--- src/rtl/dsp_pd_pkg.sv ---
// ---------------------------------------------------------------------------
// dsp_pd_pkg
// Shared definitions for the DSP multiply / pattern-detect arbiter slice.
//   - default parameter values for requester count and datapath widths
//   - pd_match(): masked pattern compare, mask bit = 1 ignores that bit
//   - rr_next(): round-robin successor index with wrap to 0
// ---------------------------------------------------------------------------
package dsp_pd_pkg;

    localparam int DEF_NUM_REQ = 4;
    localparam int DEF_A_W     = 27;
    localparam int DEF_B_W     = 15;
    localparam int DEF_P_W     = DEF_A_W + DEF_B_W;
    localparam int DEF_ID_W    = 2;

    // Width the compare helper works at; callers zero-extend into it.
    // Zero-extending product and pattern alike keeps the unused upper bits
    // equal, so they never cause a false mismatch.
    localparam int PD_MAX_W = 64;

    function automatic logic pd_match(input logic [PD_MAX_W-1:0] prod,
                                      input logic [PD_MAX_W-1:0] pattern,
                                      input logic [PD_MAX_W-1:0] mask);
        return (((prod ^ pattern) & ~mask) == '0);
    endfunction

    function automatic int rr_next(input int idx, input int n);
        return (idx + 1 >= n) ? 0 : idx + 1;
    endfunction

endpackage

--- src/rtl/dsp_pd_pipe.sv ---
// ---------------------------------------------------------------------------
// dsp_pd_pipe
// Three-stage signed multiply + masked pattern-detect pipeline with a
// requester tag carried alongside the data. All stages shift together when
// adv is high and hold completely when it is low (rigid shift register,
// bubbles are kept).
//   stage 1 : operand register (a, b, pattern, mask, id, valid)
//   stage 2 : full-precision signed product, pattern, mask, id, valid
//   stage 3 : output register (valid, id, product, match flag)
// Ports:
//   clk_i, rst_ni           clock, async active-low reset
//   adv                     shift enable for every stage
//   in_valid/in_a/in_b      stage-1 load: valid flag and signed operands
//   in_pattern/in_mask      compare pattern and ignore-mask
//   in_id                   requester tag
//   out_valid/out_id        registered response valid and tag
//   out_prod/out_match      registered product and pattern-match flag
// ---------------------------------------------------------------------------
module dsp_pd_pipe
    import dsp_pd_pkg::*;
#(
    parameter int A_W  = DEF_A_W,
    parameter int B_W  = DEF_B_W,
    parameter int P_W  = DEF_P_W,
    parameter int ID_W = DEF_ID_W
) (
    input  logic            clk_i,
    input  logic            rst_ni,
    input  logic            adv,
    input  logic            in_valid,
    input  logic [A_W-1:0]  in_a,
    input  logic [B_W-1:0]  in_b,
    input  logic [P_W-1:0]  in_pattern,
    input  logic [P_W-1:0]  in_mask,
    input  logic [ID_W-1:0] in_id,
    output logic            out_valid,
    output logic [ID_W-1:0] out_id,
    output logic [P_W-1:0]  out_prod,
    output logic            out_match
);

    logic                  s1_valid;
    logic signed [A_W-1:0] s1_a;
    logic signed [B_W-1:0] s1_b;
    logic [P_W-1:0]        s1_pattern;
    logic [P_W-1:0]        s1_mask;
    logic [ID_W-1:0]       s1_id;

    logic                  s2_valid;
    logic [P_W-1:0]        s2_prod;
    logic [P_W-1:0]        s2_pattern;
    logic [P_W-1:0]        s2_mask;
    logic [ID_W-1:0]       s2_id;

    logic signed [P_W-1:0] a_ext;
    logic signed [P_W-1:0] b_ext;
    logic signed [P_W-1:0] prod_full;
    logic                  s2_match;

    // Both operands are sign-extended to the product width first; since
    // P_W = A_W + B_W the truncated P_W x P_W product is the exact result.
    assign a_ext     = P_W'(s1_a);
    assign b_ext     = P_W'(s1_b);
    assign prod_full = a_ext * b_ext;

    assign s2_match = pd_match(PD_MAX_W'(s2_prod),
                               PD_MAX_W'(s2_pattern),
                               PD_MAX_W'(s2_mask));

    always_ff @(posedge clk_i or negedge rst_ni) begin
        if (!rst_ni) begin
            s1_valid   <= 1'b0;
            s1_a       <= '0;
            s1_b       <= '0;
            s1_pattern <= '0;
            s1_mask    <= '0;
            s1_id      <= '0;
            s2_valid   <= 1'b0;
            s2_prod    <= '0;
            s2_pattern <= '0;
            s2_mask    <= '0;
            s2_id      <= '0;
            out_valid  <= 1'b0;
            out_id     <= '0;
            out_prod   <= '0;
            out_match  <= 1'b0;
        end else if (adv) begin
            // Data fields load unconditionally; they are meaningless while
            // the matching valid bit is low.
            s1_valid   <= in_valid;
            s1_a       <= in_a;
            s1_b       <= in_b;
            s1_pattern <= in_pattern;
            s1_mask    <= in_mask;
            s1_id      <= in_id;

            s2_valid   <= s1_valid;
            s2_prod    <= prod_full;
            s2_pattern <= s1_pattern;
            s2_mask    <= s1_mask;
            s2_id      <= s1_id;

            out_valid  <= s2_valid;
            out_id     <= s2_id;
            out_prod   <= s2_prod;
            out_match  <= s2_match;
        end
    end

endmodule

--- src/rtl/dsp_pd_arbiter.sv ---
// ---------------------------------------------------------------------------
// dsp_pd_arbiter
// Round-robin front end sharing one dsp_pd_pipe between NUM_REQ requesters.
// At most one operand set is accepted per cycle; the winner's ID travels
// with the data and comes back on the single response channel.
// Ports:
//   clk_i, rst_ni    clock, async active-low reset
//   req_valid_i      per-requester request valid
//   req_ready_o      per-requester grant, one-hot or zero
//   a_i, b_i         packed signed operands, requester i in slice i
//   pattern_i        packed compare patterns
//   mask_i           packed masks, bit = 1 ignores that bit in the compare
//   rsp_valid_o      response valid, held until rsp_ready_i
//   rsp_ready_i      response consumer ready
//   rsp_id_o         requester ID of the response
//   rsp_prod_o       signed product a*b, full precision
//   rsp_match_o      1 when ((prod ^ pattern) & ~mask) == 0
// ---------------------------------------------------------------------------
module dsp_pd_arbiter
    import dsp_pd_pkg::*;
#(
    parameter int NUM_REQ = DEF_NUM_REQ,
    parameter int A_W     = DEF_A_W,
    parameter int B_W     = DEF_B_W,
    parameter int P_W     = DEF_P_W,
    parameter int ID_W    = DEF_ID_W
) (
    input  logic                   clk_i,
    input  logic                   rst_ni,
    input  logic [NUM_REQ-1:0]     req_valid_i,
    output logic [NUM_REQ-1:0]     req_ready_o,
    input  logic [NUM_REQ*A_W-1:0] a_i,
    input  logic [NUM_REQ*B_W-1:0] b_i,
    input  logic [NUM_REQ*P_W-1:0] pattern_i,
    input  logic [NUM_REQ*P_W-1:0] mask_i,
    output logic                   rsp_valid_o,
    input  logic                   rsp_ready_i,
    output logic [ID_W-1:0]        rsp_id_o,
    output logic [P_W-1:0]         rsp_prod_o,
    output logic                   rsp_match_o
);

    logic            adv;
    logic            accept;
    logic [ID_W-1:0] ptr_q;
    logic [ID_W-1:0] cand;
    logic [ID_W-1:0] gnt_idx;
    logic            gnt_found;

    logic [A_W-1:0]  a_sel;
    logic [B_W-1:0]  b_sel;
    logic [P_W-1:0]  pattern_sel;
    logic [P_W-1:0]  mask_sel;

    // The whole pipeline moves as one: it may advance whenever the output
    // slot is empty or being consumed this cycle.
    assign adv = !rsp_valid_o || rsp_ready_i;

    // Search from the pointer upward, wrapping; first valid requester wins.
    always_comb begin
        gnt_found = 1'b0;
        gnt_idx   = '0;
        cand      = '0;
        for (int k = 0; k < NUM_REQ; k++) begin
            cand = ID_W'((int'(ptr_q) + k) % NUM_REQ);
            if (!gnt_found && req_valid_i[cand]) begin
                gnt_found = 1'b1;
                gnt_idx   = cand;
            end
        end
    end

    // Grant is suppressed under reset so nothing looks accepted while the
    // pipeline is being cleared (adv alone would be 1 then).
    always_comb begin
        req_ready_o = '0;
        for (int r = 0; r < NUM_REQ; r++) begin
            if (rst_ni && adv && gnt_found && (gnt_idx == ID_W'(r))) begin
                req_ready_o[r] = 1'b1;
            end
        end
    end

    assign accept = |(req_valid_i & req_ready_o);

    always_comb begin
        a_sel       = '0;
        b_sel       = '0;
        pattern_sel = '0;
        mask_sel    = '0;
        for (int r = 0; r < NUM_REQ; r++) begin
            if (gnt_idx == ID_W'(r)) begin
                a_sel       = a_i[r*A_W +: A_W];
                b_sel       = b_i[r*B_W +: B_W];
                pattern_sel = pattern_i[r*P_W +: P_W];
                mask_sel    = mask_i[r*P_W +: P_W];
            end
        end
    end

    always_ff @(posedge clk_i or negedge rst_ni) begin
        if (!rst_ni) begin
            ptr_q <= '0;
        end else if (accept) begin
            ptr_q <= ID_W'(rr_next(int'(gnt_idx), NUM_REQ));
        end
    end

    dsp_pd_pipe #(
        .A_W  (A_W),
        .B_W  (B_W),
        .P_W  (P_W),
        .ID_W (ID_W)
    ) u_pipe (
        .clk_i      (clk_i),
        .rst_ni     (rst_ni),
        .adv        (adv),
        .in_valid   (accept),
        .in_a       (a_sel),
        .in_b       (b_sel),
        .in_pattern (pattern_sel),
        .in_mask    (mask_sel),
        .in_id      (gnt_idx),
        .out_valid  (rsp_valid_o),
        .out_id     (rsp_id_o),
        .out_prod   (rsp_prod_o),
        .out_match  (rsp_match_o)
    );

endmodule

--- config.mk ---
export PLATFORM = ihp-sg13g2
export DESIGN_NAME = dsp_pd_arbiter
export DESIGN_NICKNAME = d
export VERILOG_FILES = /design/src/rtl/dsp_pd_pkg.sv /design/src/rtl/dsp_pd_pipe.sv /design/src/rtl/dsp_pd_arbiter.sv
export SDC_FILE = /design/constraint.sdc
export NUM_CORES = 2
export LEC_CHECK = 0
export BUFFER_PORTS_ARGS = -buffer_cell sg13g2_buf_2
export CAP_MARGIN = 0
export CORE_ASPECT_RATIO = 0.75
export CORE_MARGIN = 25
export CORE_UTILIZATION = 50
export DETAILED_ROUTE_END_ITERATION = 10
export PLACE_DENSITY = 0.82
export SLEW_MARGIN = 20
export SYNTH_ARGS = -nofsm -noshare
export SYNTH_HDL_FRONTEND = slang
export SYNTH_SLANG_ARGS = --single-unit
--- constraint.sdc ---
create_clock -name clk_i -period 4.3 [get_ports clk_i]
set_clock_uncertainty 0.2 [all_clocks]
set_input_delay 0.215 -clock clk_i [delete_from_list [all_inputs] [get_ports clk_i]]
set_output_delay 0.215 -clock clk_i [all_outputs]
set_load 0.02 [all_outputs]
After elaboration in Yosys (flattened, before gate mapping)
Index checks and enable logic that the tools add are counted.
Operators by class
  add/sub/neg operators: 4
  $mul: 1
  $lt $le $gt $ge: 5
  eq/ne operators: 3
  muxes and demuxes: 37
  bitwise operators: 4
  reductions and logical operators: 17
Operators by type and width (count)
  42-bit 2-to-1 mux: 8
  27-bit 2-to-1 mux: 4
  64-bit bitwise AND: 1
  64-bit logical NOT: 1
  42-bit NOT with 64-bit output: 1
  15-bit 2-to-1 mux: 4
  27-bit by 15-bit multiplier with 42-bit output: 1
  42-bit XOR: 1
  2-bit by 3-bit less-than comparator with 1-bit output, second input constant: 4
  1-bit 2-to-1 mux: 12
  2-bit 2-to-1 mux: 5
  1-bit logical AND: 9
  1-bit binary-select mux with 2-bit select: 4
  2-bit adder, second input constant: 2
  4-bit bitwise AND: 1
  2-bit == test, second input constant: 2
  1-bit logical NOT: 4
  4-bit OR reduction: 1
  2-bit by 1-bit adder with 3-bit output, second input constant: 1
  3-bit greater-or-equal comparator, second input constant: 1
  2-bit by 1-bit adder with 2-bit output, second input constant: 1
  2-bit by 1-bit == test with 1-bit output, second input constant: 1
  2-bit logical NOT: 1
  1-bit logical OR: 1
Storage, ports and cells
  register bits: 306
  input port bits: 511
  output and inout port bits: 50

Longest topological paths before layout
  depth in word-level cells: 17
  gate-level depth with buffers: 38
  mapped depth without buffers: 27

Modules after synthesis
Synthesis repeated with hierarchy kept, for this count alone.
Second synthesis, totals
  cell total of the unflattened synthesis: 4324
  area total of the unflattened synthesis: 63334.5 um^2
Modules (own cells, without submodules)
  dsp_pd_pipe: instances 1, cells each 4134, area each 57267.2 um^2
  dsp_pd_arbiter: instances 1, cells each 190, area each 6067.4 um^2

Worst setup path after synthesis
No wires, ideal clock.
  kind: reg2reg
  start: reg u_pipe.s1_a[7]
  end: reg u_pipe.s2_prod[40]
  arrival: 3.958 ns
  data required time: 3.975 ns
  setup slack: 0.017 ns
  cell stages (with the launch flop): 34
  buffers on the path: 6
  period minus slack after synthesis: 4.283 ns
  cell sequence: dfrbpq_1 > buf_8 > buf_8 > buf_4 > nand2_1 > xor2_1 > xnor2_1 > xor2_1 > xor2_1 > a21o_1 > nand4_1 > o21ai_1 > xnor2_1 > xnor2_1 > buf_4 > xnor2_1 > xnor2_1 > xor2_1 > and4_1 > o21ai_1 > a22oi_1 > o21ai_1 > buf_4 > a21o_1 > o21ai_1 > a21o_2 > buf_8 > a221oi_1 > nor4_2 > a21oi_2 > o21ai_1 > a21oi_2 > nor4_1 > a21oi_1
Between the ends
  cells in the longest elaborated chain, start to end: 1
RTL lines
  start: declaration: line dsp_pd_pipe.sv:43  | logic signed [A_W-1:0] s1_a;
  start signal: assignment: line dsp_pd_pipe.sv:91  | s1_a <= in_a;
  27-bit by 15-bit multiplier with 42-bit output: line dsp_pd_pipe.sv:64  | assign prod_full = a_ext * b_ext;
  end signal: assignment: line dsp_pd_pipe.sv:98  | s2_prod <= prod_full;
  end: declaration: line dsp_pd_pipe.sv:50  | logic [P_W-1:0] s2_prod;
Every way passes these cells.
A chain may end at the register's enable or synchronous reset.

Worst setup path after layout
  start: reg u_pipe.s1_b[6]
  end: reg u_pipe.s2_prod[40]
Between the ends
  cells in the longest elaborated chain, start to end: 1
RTL lines
  start: declaration: line dsp_pd_pipe.sv:44  | logic signed [B_W-1:0] s1_b;
  start signal: assignment: line dsp_pd_pipe.sv:92  | s1_b <= in_b;
  27-bit by 15-bit multiplier with 42-bit output: line dsp_pd_pipe.sv:64
Every way passes these cells.

==> impl_metrics.csv <==
group,metric,value,unit
outcome,status,"finished with violations",
outcome,violations,"negative setup slack",
critical_path,critPathBufInv,10,
critical_path,critPathArrivalTime,5100,ps
yosys,netlist_area,0.0638,mm²
critical_path,critPathTopFamily,"compound AO/OA/AOI/OAI gates",
cts,cts-root-buf,"buf_16",
floorplan,die_y,359,µm
placement,port_buffers,560,
global_route,grt_pass1_wl,288,mm
drt,drt_iter0_markers,3221,
timing,drv_fanout,0,
floorplan,core,0.126,mm²
drt,first_pass_iters,5,
critical_path,path_class,"flop to flop",
floorplan,tapCellCount,0,
yosys,ys_ff_latch,306,
global_route,track_usage,14.7,%
timing,finalSetupViolCount,17,
critical_path,crit_required,4240,ps
final_layout,final_layout_size_suffix_gt1_share,15.0,%
timing,slew_violations,0,
critical_path,cpPeakStageDelay,290,ps
cts,clk_pin_slew,30,ps
cts,cts_tree,"done",
drt,wl_metal4,19.3,mm
floorplan,rows,81,
critical_path,critPathLaunchType,"flop",
cts,clkLatencyLatePin,280,ps
timing,hold_viol,0,
cts,htree_num_levels,3,
yosys,synth.distinct_cells,36,
drt,vias,41600,
cts,cts.sinks,306,
yosys,postSynthAreaPerCell,14.0,µm²
global_route,grt_pass1_vias,39100,
drt,wl_metal3,85.0,mm
run,drv_cap,0,
timing,max_freq,194,MHz
yosys,synthTopCellsByArea,"dfrbpq_1 (24%), xnor2_1 (13%), nand2_1 (7.6%)",
final_layout,utilization,65.0,%
critical_path,path_max_fanout,8,
drt,viasPerCell,6.34,
timing,finalCritPeriodShare,120,%
cts,clock_tree.buffer_depth,3,
placement,place.gp.congestion,0.636,
critical_path,crit_slowest_cell,"nor4_2",
yosys,yosysWarnings,1,
timing,maxSlewHeadroom,67.4,%
floorplan,die_w,462,µm
floorplan,ioPinCount,561,
timing,finalCriticalPeriod,5150,ps
placement,placed_cells,6254,
global_route,grt_start_max_net_pins,9,
yosys,synth.largest_area_cell,"dfrbpq_1",
yosys,synth_fp_nets,5066,
timing,post-route-worst-setup-slack,-855,ps
drt,routed_wl,198,mm
drt,drc,0,
final_layout,instances_no_fill,6556,
placement,hpwl,160,mm
min_path,hold_class,"input pin to flop",
global_route,grt_antenna_before_repair,2,
drt,metal2_length,92.4,mm
final_layout,final_common_cell,"buf_1",
drt,avgRoutedWirePerCell,30.2,µm
timing,rsz0062_at_grt,"true",
yosys,synth_top_area_share,23.5,%
timing,setup_tns,-7650,ps
critical_path,critPathMostFrequentCell,"o21ai_1",
placement,dp_slack,-628,ps
final_layout,nets,7064,
floorplan,dieArea,0.166,mm²
drt,ant_nets,0,
yosys,synthFlopType,"dfrbpq_1",
yosys,ys_seq_area_share,23.5,%
final_layout,area_delta_synth_final,28.5,%
final_layout,final_cell_mix,"buf_1 (1,572), buf_2 (722), nand2_1 (642), xnor2_1 (584), o21ai_1 (439)",
timing,tightest_slew,819,ps
floorplan,start_util,50.6,%
cts,numCtsBuffers,48,
global_route,grt_overflow,0,
yosys,synthCells,4555,
critical_path,critPathCaptureType,"flop",
-- timing repair --
item                                    4_1_cts  5_1_grt
endpoints found under the hold margin         4        0
endpoints found under the setup margin       14       20
hold buffers                                  1        0
pin swaps                                   239      111
gates cloned                                  0        0
gates resized for setup                     186       47
setup buffers                               237       69
-- per-stage QoR --
stage          instance area (µm²)  hold WS (ps)
2_1_floorplan                63800          62.6
4_1_cts                      81500          16.7
5_1_grt                      81900          16.6
3_5_place_dp                 76700          76.4
6_report                     81900          72.2
3_3_place_gp                 76700          72.2
-- registers in the layout, summed over array words and instances (netlist names) --
| signal | flops |
|---|---|
| ptr_q | 2 |
| u_pipe.out_id | 2 |
| u_pipe.out_match | 1 |
| u_pipe.out_prod | 42 |
| u_pipe.out_valid | 1 |
| u_pipe.s1_a | 27 |
| u_pipe.s1_b | 15 |
| u_pipe.s1_id | 2 |
| u_pipe.s1_mask | 42 |
| u_pipe.s1_pattern | 42 |
| u_pipe.s1_valid | 1 |
| u_pipe.s2_id | 2 |
| u_pipe.s2_mask | 42 |
| u_pipe.s2_pattern | 42 |
| u_pipe.s2_prod | 42 |
| u_pipe.s2_valid | 1 |
-- worst register-to-register path, delay by kind of cell (launching register included) --
kind	cells	stage delay, ps
AO/OA/AOI/OAI	14	1830
flip-flops	1	210
XOR/XNOR	2	290
buffers and inverters	10	1080
AND/OR/NAND/NOR	10	1380
-- cells by family (layout without fill, tap and decap cells) --
kind of cell	count (synthesis)	in the layout	share of synthesized area, %
XOR/XNOR	777	777	17.7
AND/OR/NAND/NOR	1613	1613	21.3
multiplexers	383	383	14.8
AO/OA/AOI/OAI	941	941	14.7
flip-flops	306	306	23.5
buffers and inverters	535	2534	8.00
other	0	2	0
-- worst paths after layout --
| path | start | to | slack (ps) | cells after the start |
|---|---|---|---|---|
| setup / recovery | u_pipe.s1_b[6] | u_pipe.s2_prod[40] | -850 | 36 |
| hold / removal | a_i[44] | u_pipe.s1_a[17] | 70 | 3 |
| setup reg to reg | u_pipe.s1_b[6] | u_pipe.s2_prod[40] | -850 | 36 |
| hold reg to reg | u_pipe.s1_id[1] | u_pipe.s1_id[1] | 80 | 2 |
| max in group asynchronous | rst_ni | u_pipe.out_prod[35] | 2140 | 7 |
| min in group asynchronous | rst_ni | u_pipe.s2_prod[10] | 410 | 2 |
-- layer usage --
metal   share of wire (%)  vias up  global-route usage [%]
Metal1                  -    20000                       -
Metal2                 47    18900                    34.7
Metal3                 43     2658                    23.0
Metal4                9.8       81                    2.10
Metal5               0.58        -                   0.249
-- Yosys cell counts (all sizes together) (27+ instances only) --
| cell type | n |
|---|---|
| or2 | 81 |
| a221oi | 39 |
| a21o | 103 |
| mux4 | 126 |
| nand4 | 97 |
| nand3 | 87 |
| dfrbpq | 306 |
| nor3 | 52 |
| a22oi | 113 |
| a21oi | 247 |
| nand2 | 671 |
| xnor2 | 584 |
| and2 | 107 |
| buf | 449 |
| xor2 | 193 |
| inv | 86 |
| or3 | 27 |
| nor2b | 47 |
| nand2b | 112 |
| nor2 | 253 |
| mux2 | 257 |
| o21ai | 439 |
-- cell type report --
class                   count  area [µm²]
diodes                      2        10.9
clock inverters             2        18.1
fillers                  6073       44200
clock buffers              49        2220
multi-input cells        3714       44000
flip-flops and latches    306       15000
repair buffers           2397       20200
inverters                  86         472
Power is not shown: default switching activity piles up to over one toggle a cycle in this logic, so the estimate is an artifact.
